### src/rtl/mult_core_if.sv
// Handshake and operand/result bundle for the sequential Q16.16 multiplier.
interface mult_core_if;
  logic        start;
  logic [15:0] quo;
  logic [15:0] frac;
  logic [15:0] mul;
  logic        rfd;
  logic        done;
  logic [15:0] oup;
  logic [15:0] ofrac;
  logic        ovf;

  modport master (output start, quo, frac, mul,
                  input  rfd, done, oup, ofrac, ovf);
  modport slave  (input  start, quo, frac, mul,
                  output rfd, done, oup, ofrac, ovf);
endinterface

### src/rtl/mult_core.sv
// Shift-add Q16.16 x uint16 multiplier, one multiplier bit per clock, saturating on overflow.
//   state | meaning
//   IDLE  | rfd=1, waiting for start
//   BUSY  | 16 cycles, accumulate M<<i when multiplier bit i is set
//   DONE  | one cycle, done=1, result registers already loaded
module mult_core (
  input logic     clk,
  input logic     rst_n,
  mult_core_if.slave bus
);

  typedef enum logic [1:0] {IDLE, BUSY, DONE} state_t;

  state_t      state, state_nxt;
  logic [31:0] mcand;
  logic [15:0] mplr;
  logic [47:0] acc;
  logic [47:0] addend;
  logic [47:0] acc_sum;
  logic [3:0]  idx;
  logic        accept;
  logic        last_bit;
  logic [15:0] oup_q;
  logic [15:0] ofrac_q;
  logic        ovf_q;
  logic        sum_ovf;

  assign accept   = (state == IDLE) && bus.start;
  assign last_bit = (state == BUSY) && (idx == 4'd15);

  // 48-bit datapath: the largest partial sum (2^32-1)*(2^16-1) fits, so no wrap.
  always_comb begin
    addend  = '0;
    if (mplr[idx])
      addend = {16'd0, mcand} << idx;
    acc_sum = acc + addend;
    sum_ovf = |acc_sum[47:32];
  end

  always_comb begin
    state_nxt = state;
    case (state)
      IDLE:    if (bus.start) state_nxt = BUSY;
      BUSY:    if (idx == 4'd15) state_nxt = DONE;
      DONE:    state_nxt = IDLE;
      default: state_nxt = IDLE;
    endcase
  end

  always_ff @(posedge clk or negedge rst_n) begin
    if (!rst_n)
      state <= IDLE;
    else
      state <= state_nxt;
  end

  always_ff @(posedge clk or negedge rst_n) begin
    if (!rst_n) begin
      mcand <= '0;
      mplr  <= '0;
      acc   <= '0;
      idx   <= '0;
    end else if (accept) begin
      mcand <= {bus.quo, bus.frac};
      mplr  <= bus.mul;
      acc   <= '0;
      idx   <= '0;
    end else if (state == BUSY) begin
      acc <= acc_sum;
      idx <= idx + 4'd1;
    end
  end

  always_ff @(posedge clk or negedge rst_n) begin
    if (!rst_n) begin
      oup_q   <= '0;
      ofrac_q <= '0;
      ovf_q   <= 1'b0;
    end else if (last_bit) begin
      ovf_q <= sum_ovf;
      if (sum_ovf) begin
        oup_q   <= 16'hFFFF;
        ofrac_q <= 16'hFFFF;
      end else begin
        oup_q   <= acc_sum[31:16];
        ofrac_q <= acc_sum[15:0];
      end
    end
  end

  assign bus.rfd   = (state == IDLE);
  assign bus.done  = (state == DONE);
  assign bus.oup   = oup_q;
  assign bus.ofrac = ofrac_q;
  assign bus.ovf   = ovf_q;

endmodule

### src/flat_wrapper.sv
// flat-port wrapper written by rule: the top's interface ports become plain ports
module mult_core_flat 
  (clk, rst_n, bus_start, bus_quo, bus_frac, bus_mul, bus_rfd, bus_done, bus_oup, bus_ofrac, bus_ovf);
  mult_core_if bus_i ();
  input logic clk;
  input logic rst_n;
  input wire logic [$bits(bus_i.start)-1:0] bus_start;
  input wire logic [$bits(bus_i.quo)-1:0] bus_quo;
  input wire logic [$bits(bus_i.frac)-1:0] bus_frac;
  input wire logic [$bits(bus_i.mul)-1:0] bus_mul;
  output wire logic [$bits(bus_i.rfd)-1:0] bus_rfd;
  output wire logic [$bits(bus_i.done)-1:0] bus_done;
  output wire logic [$bits(bus_i.oup)-1:0] bus_oup;
  output wire logic [$bits(bus_i.ofrac)-1:0] bus_ofrac;
  output wire logic [$bits(bus_i.ovf)-1:0] bus_ovf;
  assign bus_i.start = bus_start;
  assign bus_i.quo = bus_quo;
  assign bus_i.frac = bus_frac;
  assign bus_i.mul = bus_mul;
  assign bus_rfd = bus_i.rfd;
  assign bus_done = bus_i.done;
  assign bus_oup = bus_i.oup;
  assign bus_ofrac = bus_i.ofrac;
  assign bus_ovf = bus_i.ovf;
  mult_core u_core (.clk(clk), .rst_n(rst_n), .bus(bus_i));
endmodule
### config.mk
export PLATFORM = ihp-sg13g2
export DESIGN_NAME = mult_core_flat
export DESIGN_NICKNAME = d
export VERILOG_FILES = /design/src/rtl/mult_core_if.sv /design/src/rtl/mult_core.sv /design/src/flat_wrapper.sv
export SDC_FILE = /design/constraint.sdc
export NUM_CORES = 1
export LEC_CHECK = 0
export BUFFER_PORTS_ARGS = -buffer_cell sg13g2_buf_2
export CAP_MARGIN = 10
export CELL_PAD_IN_SITES_DETAIL_PLACEMENT = 1
export CELL_PAD_IN_SITES_GLOBAL_PLACEMENT = 2
export CORE_MARGIN = 22
export CORE_UTILIZATION = 33
export DETAILED_ROUTE_END_ITERATION = 12
export PLACE_DENSITY_LB_ADDON = 0.05
export SLEW_MARGIN = 20
export SYNTH_ARGS = -nofsm -noshare
export SYNTH_HDL_FRONTEND = slang
export SYNTH_SLANG_ARGS = --single-unit
### constraint.sdc
create_clock -name clk -period 3.5 [get_ports clk]
set_input_delay 0.35 -clock clk [delete_from_list [all_inputs] [get_ports clk]]
set_output_delay 0.35 -clock clk [all_outputs]
set_load 0.01 [all_outputs]
# [Word level (Yosys, flattened, before mapping)]
# Index checks and enable logic that the tools add are counted.
[word_totals] register_bits=135 out_inout_bits=35 wordCells=35 in_bits=51
[op_classes] n_lt_le_gt_ge=1 shifts=1 muxes=12 reduce_logical=6 n_eq_ne=5 add_sub_neg=2
[op_table] op="$mux 48" count=3
[op_table] op="$add 48x48->48" count=1
[op_table] op="$shl 32x4->48" count=1
[op_table] op="$mux 16" count=2
[op_table] op="$reduce_or 16->1" count=1
[op_table] op="$mux 4" count=2
[op_table] op="$lt 4x5->1 const B" count=1
[op_table] op="$add 4x1->4 const B" count=1
[op_table] op="$bmux 1 s4" count=1
[op_table] op="$eq 4x4->1 const B" count=1
[op_table] op="$mux 2" count=2
[op_table] op="$pmux 2 s2" count=1
[op_table] op="$eq 2x1->1 const B" count=1
[op_table] op="$eq 2x2->1 const B" count=1
[op_table] op="$logic_and 1x1->1" count=2
[op_table] op="$logic_not 2->1" count=1
[op_table] op="$ne 2x1->1 const B" count=1
[op_table] op="$ne 2x2->1 const B" count=1
[op_table] op="$reduce_and 2->1" count=1
[op_table] op="$reduce_bool 2->1" count=1
[op_table] op="$mux 1" count=1

# [Depth between registers and ports, before layout]
# Gate-level depths: netlist of run 1.
[depth] ltp_word=6 ltp_mapped=27

# [Least setup slack after synthesis of run 1]
# OpenSTA, ideal clock, no wires.
[synth_timing] path_type="reg2reg" start="register u_core.idx[0]" end="register u_core.oup_q[13] (netlist: u_core.bus.oup[13])" arrival_ns=3.015 path_stages_with_launch=25 period_less_slack_ns=3.141 required_ns=3.374 setup_ns=0.126 path_buffers=7 setup_slack_ns=0.359 path_cell_list="dfrbpq_1 -> buf_16 -> mux2_1 -> o21ai_1 -> or4_1 -> buf_2 -> a221oi_1 -> buf_1 -> xnor2_1 -> nor4_2 -> nand4_1 -> or3_1 -> a21o_2 -> buf_8 -> a22oi_1 -> o21ai_1 -> nand4_1 -> buf_4 -> a21oi_2 -> nor4_1 -> nor3_2 -> nor4_2 -> buf_8 -> buf_16 -> a21oi_2"
[synth_between] elab_chain_cells=6 word_cells_on_any_way=9 classes_between="1 x add/sub; 1 x eq/ne; 1 x shift; 4 x mux; 2 x reduce/logical"
[synth_lines] item="start: declaration" line="mult_core.sv:20" rtl="logic [3:0] idx;"
[synth_lines] item="start signal: assignment" line="mult_core.sv:70" rtl="idx <= idx + 4'd1;"
[synth_lines] item="$bmux 1 s4" line="mult_core.sv:34" rtl="if (mplr[idx])"
[synth_lines] item="$mux 1 (not written as such)" line="mult_core.sv:34"
[synth_lines] item="$mux 48" line="mult_core.sv:34"
[synth_lines] item="$add 48x48->48" line="mult_core.sv:36" rtl="acc_sum = acc + addend;"
[synth_lines] item="$reduce_or 16->1" line="mult_core.sv:37" rtl="sum_ovf = |acc_sum[47:32];"
[synth_lines] item="$mux 16" line="mult_core.sv:81" rtl="if (sum_ovf) begin"
[synth_lines] item="end signal: assignment" line="mult_core.sv:85" rtl="oup_q <= acc_sum[31:16];"
[synth_lines] item="end: declaration" line="mult_core.sv:23" rtl="logic [15:0] oup_q;"
# Several ways; a longest one is shown, not always the timed one. The select of a mux whose other input is x is not followed.
# A chain may end at the register's enable or synchronous reset.

# [Worst setup path after layout of run 1]
[layout_timing] start="register u_core.idx[0]" end="register u_core.oup_q[14] (netlist: u_core.bus.oup[14])"
# Same word-level chain as after synthesis.

==> results of run 1 <==
## per-stage QoR
stage	hold WS [ns]	instance area (µm²)	instances	util
finish	0.152	26700	1914	0.426
global route	0.0954	26700	1914	0.426
detailed placement	0.291	24100	1762	0.384
global placement	0.277	24100	1762	0.384
CTS	0.104	26200	1869	0.417
floorplan	0.263	20900	1378	-
## path summary, 6_finish.rpt
path | slack (ns) | from | end
max | -0.24 | u_core.idx[0] | u_core.bus.oup[14]
min | 0.15 | bus_start | u_core.idx[3]
min in group asynchronous | 0.47 | rst_n | u_core.bus.oup[8]
max reg2reg | -0.24 | u_core.idx[0] | u_core.bus.oup[14]
min reg2reg | 0.30 | u_core.acc[29] | u_core.acc[29]
max in group asynchronous | 2.30 | rst_n | u_core.acc[16]
## final cells by class
cell class	count	area [µm²]
clock buffers	49	1500
clock inverters	7	38.1
fillers	4522	36000
inverters	49	269
multi-input cells	1055	12700
flip-flops and latches	135	6620
repair buffers	619	5540
## critical path: cells and delay by family, from the launching register on
| family | cells | cell delay, ns |
|---|---|---|
| muxes | 1 | 0.16 |
| AOI/OAI and AO/OA | 7 | 0.69 |
| and+or+nand+nor | 8 | 1.27 |
| buffers and inverters | 11 | 1.16 |
| DFF | 1 | 0.20 |
| xor gates and xnor gates | 1 | 0.09 |
## cells in the mapped netlist
library cell and n:
nor3_2 4, nand3_1 26, nor3_1 14, buf_4 9
buf_8 11, buf_16 4, and4_1 5, buf_2 30
nor2_1 126, and3_1 9, mux2_2 1, or2_1 19
nand2_1 145, buf_1 85, nor4_2 3, inv_1 48
nor4_1 7, dfrbpq_1 135, nand4_1 9, a21o_1 22
a22oi_1 42, nor2b_2 1, nand3b_1 5, a21o_2 1
nor2b_1 23, o21ai_1 135, xor2_1 20, mux2_1 118
xnor2_1 79, mux4_1 41, nand2b_1 18, inv_2 1
and2_1 38, a21oi_1 71, nor2_2 2, a21oi_2 33
a221oi_1 27, or4_1 4, or3_1 7
## repair_timing
| item | CTS | global route |
|---|---|---|
| hold buffers | 0 | 0 |
| setup buffers | 51 | 55 |
| endpoints found under the setup margin | 34 | 41 |
| resized for setup | 29 | 43 |
| pin swaps | 22 | 51 |
## cells by family (layout without fill, tap and decap cells)
family	after synthesis	in the layout	share of synthesized area
muxes	160	160	0.178
AOI/OAI and AO/OA	331	331	0.167
xor gates and xnor gates	99	99	0.0686
buffers and inverters	188	724	0.0825
and+or+nand+nor	465	465	0.189
DFF	135	135	0.316
## per-layer routing
metal / vias to the layer above / wire (µm) / GRT usage
Metal1: 6039 / - / -
Metal2: 5344 / 28700 / 0.188
Metal3: 81 / 28100 / 0.153
Metal4: 2 / 579 / 0.00117
Metal5: - / 22 / 0
## registers in the layout, indices dropped and copies added (netlist names)
register          cells
u_core.bus.ovf        1
u_core.acc           48
u_core.idx            4
u_core.bus.ofrac     16
u_core.state          2
u_core.mcand         32
u_core.mplr          16
u_core.bus.oup       16
==> impl_metrics.env, run 1 <==
export IMPL_outcome="complete, but fails checks"
export IMPL_violations="max-fanout violations, negative setup slack"
export IMPL_pin_count=86
export IMPL_timing_slew_headroom=0.787
export IMPL_dp_hpwl_um=45900
export IMPL_htree_levels=5
export IMPL_numClockSinks=135
export IMPL_dr_pass1_iters=4
export IMPL_wl_per_cell_um=30.0
export IMPL_io_buffers=85
export IMPL_nWellTaps=0
export IMPL_worst_ep_required_time_ns=3.75
export IMPL_synth_avg_cell_area_um2=15.2
export IMPL_synth_cell_type_count=39
export IMPL_max_clock_freq_mhz=267
export IMPL_tightest_slew_ns=0.534
export IMPL_final_cell_mix="buf_1 (420), buf_2 (147), nand2_1 (143)"
export IMPL_nNetsFinal=1960
export IMPL_path_class="reg -> reg"
export IMPL_grt_pass1_vias=12600
export IMPL_reg2regPathDepth=28
export IMPL_drv_fanout=1
export IMPL_finalSetupViolCount=36
export IMPL_antenna_cells=0
export IMPL_slew_violations=0
export IMPL_clk_latency_ns=0.39
export IMPL_rsz0062_at_grt="yes"
export IMPL_gp_congestion=0.500
export IMPL_syn_nets=1429
export IMPL_setup_tns_ns=-7.73
export IMPL_fin_skew_ns=0.0125
export IMPL_hp_class="in -> reg"
export IMPL_drc=0
export IMPL_layout_drive_gt1_share=0.168
export IMPL_dp_slack_ns=-0.443
export IMPL_core_area_mm2=0.0627
export IMPL_die_width_um=296
export IMPL_hold_viol_final=0
export IMPL_num_vias=11500
export IMPL_netlist_instances=1378
export IMPL_ys_top_cells_by_area="dfrbpq_1 (32%), mux2_1 (10%), mux4_1 (7.5%), o21ai_1 (5.8%), xnor2_1 (5.5%)"
export IMPL_crit_arrival_ns=3.99
export IMPL_setup_ws_ns=-0.242
export IMPL_cts_root_buffer="buf_8"
export IMPL_setup_worst_path_start_class="flip-flop"
export IMPL_hold_depth=2
export IMPL_rows=66
export IMPL_maxCapViolCount=0
export IMPL_synthToLayoutAreaGrowth_pct=27.5
export IMPL_worstPathMaxFanout=8
export IMPL_cts_buffers=49
export IMPL_grt_pass1_wl_um=87100
export IMPL_chipHeight_um=296
export IMPL_drtIter0Drc=535
export IMPL_track_usage=0.0847
export IMPL_cp_slowest_cell="or4_1"
export IMPL_layout_commonest_cell="buf_1"
export IMPL_fin_crit_ns=3.74
export IMPL_cts_tree="built"
export IMPL_cts_max_path_buffers=3
export IMPL_ys_ff_latch=135
export IMPL_dieArea_mm2=0.0876
export IMPL_start_util=0.334
export IMPL_antenna_found_initial=0
export IMPL_yosysSeqAreaShare=0.316
export IMPL_critPathMaxStageDelay_ns=0.25
export IMPL_yosysTopAreaCellShare=0.316
export IMPL_fin_crit_sh=1.07
export IMPL_synth_area_leader_cell="dfrbpq_1"
export IMPL_grt_max_degree=17
export IMPL_wl_um=57400
export IMPL_ys_warn_count=1
export IMPL_via_per_inst=5.99
export IMPL_netlist_area_mm2=0.0209
export IMPL_critPathCaptureType="flip-flop"
export IMPL_cts_clk_slew_worst_paths_ns=0.03
export IMPL_grt_overflow=0
export IMPL_ant_nets=0
Power of run 1 is left out: the tool's default activity adds up to more than one toggle a clock period on the data nets, which glitch-free logic cannot reach.
==> run 2, diff against run 1 <==
--- a/config.mk
+++ b/config.mk
@@ -7,12 +7,14 @@
 export LEC_CHECK = 0
 export BUFFER_PORTS_ARGS = -buffer_cell sg13g2_buf_2
 export CAP_MARGIN = 10
-export CELL_PAD_IN_SITES_DETAIL_PLACEMENT = 1
+export CELL_PAD_IN_SITES_DETAIL_PLACEMENT = 0
 export CELL_PAD_IN_SITES_GLOBAL_PLACEMENT = 2
 export CORE_MARGIN = 22
 export CORE_UTILIZATION = 33
 export DETAILED_ROUTE_END_ITERATION = 12
+export HOLD_SLACK_MARGIN = 0.03
 export PLACE_DENSITY_LB_ADDON = 0.05
+export SETUP_SLACK_MARGIN = 0.3
 export SLEW_MARGIN = 20
 export SYNTH_ARGS = -nofsm -noshare
 export SYNTH_HDL_FRONTEND = slang
==> impl_metrics.env, run 2 (synthesized netlist as in run 1, its figures left out) <==
export IMPL_outcome="complete, but fails checks"
export IMPL_violations="max-fanout violations, negative setup slack"
export IMPL_fin_skew_ns=0.0141
export IMPL_numClockSinks=135
export IMPL_cp_slowest_cell="or4_1"
export IMPL_dp_slack_ns=-0.410
export IMPL_dp_hpwl_um=43900
export IMPL_worstHoldEndpoint="u_core.idx[3]"
export IMPL_cp_num_buf_inv=23
export IMPL_synthToLayoutAreaGrowth_pct=28.7
export IMPL_dieArea_mm2=0.0876
export IMPL_r2r_end="u_core.acc[31]"
export IMPL_hold_buffers=0
export IMPL_cts_root_buffer="buf_8"
export IMPL_cts_max_path_buffers=3
export IMPL_pin_count=86
export IMPL_hold_viol_final=0
export IMPL_grt_pass1_wl_um=83700
export IMPL_gp_congestion=0.500
export IMPL_reg2reg_slack_ns=-0.37
export IMPL_drv_fanout=1
export IMPL_finalSetupViolCount=37
export IMPL_final_cell_mix="buf_1 (428), buf_2 (158), nand2_1 (140)"
export IMPL_max_clock_freq_mhz=259
export IMPL_critPathMaxStageDelay_ns=0.30
export IMPL_path_delay_family="buffers and inverters"
export IMPL_dr_pass1_iters=4
export IMPL_worstHoldStart="bus_start"
export IMPL_largest_reg_flops=48
export IMPL_critPathCaptureType="flip-flop"
export IMPL_wl_um=55100
export IMPL_setup_ws_ns=-0.367
export IMPL_final_area_mm2=0.0270
export IMPL_nNetsFinal=1979
export IMPL_die_width_um=296
export IMPL_drtIter0Drc=488
export IMPL_layout_drive_gt1_share=0.178
export IMPL_layout_commonest_cell="buf_1"
export IMPL_timing_slew_headroom=0.809
export IMPL_cts_tree="built"
export IMPL_path_class="reg -> reg"
export IMPL_drc=0
export IMPL_maxCapViolCount=0
export IMPL_tightest_slew_ns=0.480
export IMPL_fin_crit_sh=1.10
export IMPL_rr_startpoint="u_core.idx[0]"
export IMPL_io_buffers=85
export IMPL_track_usage=0.0820
export IMPL_cts_buffers=49
export IMPL_fin_crit_ns=3.87
export IMPL_crit_arrival_ns=4.12
export IMPL_nWellTaps=0
export IMPL_critical_path_most_common_cell="buf_2"
export IMPL_num_vias=11500
export IMPL_antenna_found_initial=0
export IMPL_reg_largest_list="u_core.acc (48), u_core.mcand (32)"
export IMPL_clk_latency_ns=0.39
export IMPL_post_route_util=0.430
export IMPL_core_area_mm2=0.0627
export IMPL_ant_nets=0
export IMPL_hold_depth=2
export IMPL_slew_violations=0
export IMPL_chipHeight_um=296
export IMPL_via_per_inst=5.94
export IMPL_postPlaceCellArea_mm2=0.0241
export IMPL_rows=66
export IMPL_hp_class="in -> reg"
export IMPL_grt_pass1_vias=12200
export IMPL_grt_max_degree=17
export IMPL_start_util=0.334
export IMPL_antenna_cells=0
export IMPL_cts_clk_slew_worst_paths_ns=0.03
export IMPL_top_register="u_core.acc"
export IMPL_setup_worst_path_start_class="flip-flop"
export IMPL_reg2regPathDepth=37
export IMPL_worst_ep_required_time_ns=3.75
export IMPL_wl_per_cell_um=28.5
export IMPL_worstPathMaxFanout=7
export IMPL_htree_levels=5
export IMPL_rsz0062_at_grt="yes"
export IMPL_grt_overflow=0
run 2: changes by cell type in the layout (fill, tap and decap cells not counted), moves of 3 or more:
| cell | delta |
|---|---|
| a21oi_1 | -4 |
| nor2_1 | -3 |
| buf_2 | +11 |
| nor2_2 | +3 |
| nand2_2 | +3 |
| buf_1 | +8 |
| a21oi_2 | +4 |
| nand2_1 | -3 |
run 2: worst max-delay path by stage:
stage	startpoint	to	slack (ns)	cells past startpoint
after global routing	u_core.idx[0]	u_core.acc[31]	-0.68	37
after CTS	u_core.idx[0]	u_core.bus.ofrac[3]	-0.27	23
after detailed placement	u_core.idx[0]	u_core.bus.ofrac[5]	-0.41	25
after floorplan	u_core.idx[0]	u_core.bus.oup[13]	0.36	24
final	u_core.idx[0]	u_core.acc[31]	-0.37	37
after global placement	u_core.idx[0]	u_core.bus.ofrac[5]	-0.43	25
run 2: metrics by stage:
stage | instances | hold WS [ns] | setup TNS [ns]
after floorplan | 1378 | 0.263 | 0
after global placement | 1762 | 0.277 | -13.07
after detailed placement | 1762 | 0.290 | -12.40
after CTS | 1906 | 0.111 | -8.80
after global routing | 1933 | 0.0944 | -19.99
final | 1933 | 0.158 | -9.88
run 2: cell type report:
class	instances	area, µm²
Fill cell	3993	35800
Clock buffer	49	1500
Inverter	49	270
Timing Repair Buffer	638	5760
Multi-Input combinational cell	1055	12800
Clock inverter	7	38.1
Sequential cell	135	6620
run 2: timing repair:
item,4_1_cts,5_1_grt
setup endpoints to repair,38,53
gates resized for setup,39,57
setup buffers,88,27
pin swaps,27,57
gates cloned,0,0
hold endpoints to repair,0,0
run 2: per-layer routing:
| metal | track usage | up-vias | routed length [µm] |
|---|---|---|---|
| Metal4 | 0.000292 | 2 | 870 |
| Metal2 | 0.180 | 5264 | 26700 |
| Metal3 | 0.150 | 153 | 27500 |
| Metal1 | - | 6069 | - |
| Metal5 | 0 | - | 3 |
Power of run 2 is left out for the same reason.
==> run 3, diff against run 2 <==
==> constraint.sdc (replaced) <==
create_clock -name clk -period 3.9 [get_ports clk]
set_input_delay 0.39 -clock clk [delete_from_list [all_inputs] [get_ports clk]]
set_output_delay 0.39 -clock clk [all_outputs]
set_load 0.01 [all_outputs]
==> impl_metrics.env, run 3 (synthesized netlist as in run 1, its figures left out) <==
export IMPL_outcome="complete, but fails checks"
export IMPL_violations="max-fanout violations"
export IMPL_grt_pass1_wl_um=79700
export IMPL_synthToLayoutAreaGrowth_pct=20.8
export IMPL_nWellTaps=0
export IMPL_slew_violations=0
export IMPL_drc=0
export IMPL_finalSetupViolCount=0
export IMPL_track_usage=0.0789
export IMPL_cts_clk_slew_worst_paths_ns=0.03
export IMPL_core_area_mm2=0.0627
export IMPL_grt_overflow=0
export IMPL_clk_latency_ns=0.39
export IMPL_final_cell_mix="buf_1 (295), nand2_1 (141), o21ai_1 (135)"
export IMPL_cts_tree="built"
export IMPL_layout_drive_gt1_share=0.173
export IMPL_fin_crit_ns=3.63
export IMPL_grt_max_degree=17
export IMPL_reg_largest_list="u_core.acc (48), u_core.mcand (32)"
export IMPL_critPathMaxStageDelay_ns=0.23
export IMPL_gp_congestion=0.497
export IMPL_fin_crit_sh=0.930
export IMPL_layout_commonest_cell="buf_1"
export IMPL_path_class="reg -> reg"
export IMPL_numClockSinks=135
export IMPL_timing_slew_headroom=0.846
export IMPL_rows=66
export IMPL_critical_path_most_common_cell="buf_1"
export IMPL_cp_slowest_cell="and4_2"
export IMPL_dr_pass1_iters=4
export IMPL_cts_buffers=49
export IMPL_start_util=0.334
export IMPL_crit_arrival_ns=3.88
export IMPL_dieArea_mm2=0.0876
export IMPL_largest_reg_flops=48
export IMPL_worst_ep_required_time_ns=4.16
export IMPL_wl_um=53200
export IMPL_setup_worst_path_start_class="flip-flop"
export IMPL_setup_tns_ns=0
export IMPL_post_route_util=0.403
export IMPL_via_per_inst=6.15
export IMPL_critPathCaptureType="flip-flop"
export IMPL_pin_count=86
export IMPL_rsz0062_at_grt="yes"
export IMPL_hold_viol_final=0
export IMPL_dp_hpwl_um=42900
export IMPL_drtIter0Drc=428
export IMPL_antenna_found_initial=0
export IMPL_nNetsFinal=1801
export IMPL_die_width_um=296
export IMPL_cts_root_buffer="buf_8"
export IMPL_grt_pass1_vias=11500
export IMPL_worstPathMaxFanout=8
export IMPL_num_vias=10800
export IMPL_maxCapViolCount=0
export IMPL_tightest_slew_ns=0.386
export IMPL_max_clock_freq_mhz=276
export IMPL_cts_max_path_buffers=3
export IMPL_top_register="u_core.acc"
export IMPL_ant_nets=0
export IMPL_hold_buffers=0
export IMPL_fin_skew_ns=0.0138
export IMPL_antenna_cells=0
export IMPL_postPlaceCellArea_mm2=0.0225
export IMPL_drv_fanout=1
export IMPL_hp_class="in -> reg"
export IMPL_io_buffers=85
export IMPL_htree_levels=5
export IMPL_wl_per_cell_um=30.3
export IMPL_final_area_mm2=0.0253
export IMPL_chipHeight_um=296
## run 3: critical path: cells and delay by family, from the launching register on
kind,cells,cell delay [ns]
buffers and inverters,18,1.30
AND/OR/NAND/NOR,4,0.45
flip-flops,1,0.21
XOR/XNOR,1,0.16
multiplexers,2,0.39
AO/OA/AOI/OAI,8,0.97
## run 3: what timing repair did
action                                  CTS  global route
resized for setup                        60            39
setup buffers                            70            36
endpoints found under the setup margin   33            40
endpoints found under the hold margin     0             0
pin swaps                                38            56
## run 3: routing by layer
layer | global-route usage | up-vias | wire (µm)
Metal5 | 0 | - | 0
Metal2 | 0.174 | 4980 | 26200
Metal1 | - | 5717 | -
Metal3 | 0.144 | 97 | 26500
Metal4 | 0.000341 | 0 | 476
## run 3: worst paths after layout
check                                from                   end  slack [ns]  depth (start not counted)
max                         u_core.idx[0]        u_core.acc[34]        0.27                         33
min                             bus_start         u_core.idx[3]        0.17                          2
max reg2reg                 u_core.idx[0]        u_core.acc[34]        0.27                         33
min reg2reg                u_core.acc[29]        u_core.acc[29]        0.29                          2
max in group asynchronous           rst_n  u_core.bus.ofrac[10]        2.66                          5
min in group asynchronous           rst_n        u_core.acc[47]        0.36                          1
## run 3: area by class of cell
type,count,area (µm²)
Fill cell,4043,37400
Clock buffer,49,1500
Inverter,49,270
Clock inverter,7,38.1
Sequential cell,135,6620
Multi-Input combinational cell,1055,12800
Timing Repair Buffer,460,4090
## run 3: metrics by stage
stage               hold WS, ns  std cells  worst slack [ns]
finish                    0.175       1755             0.274
global route              0.130       1755           0.00685
CTS                       0.127       1719             0.287
detailed placement        0.286       1593           0.00243
global placement          0.273       1593             0.129
floorplan                 0.263       1378             0.759
Power of run 3 is left out for the same reason.
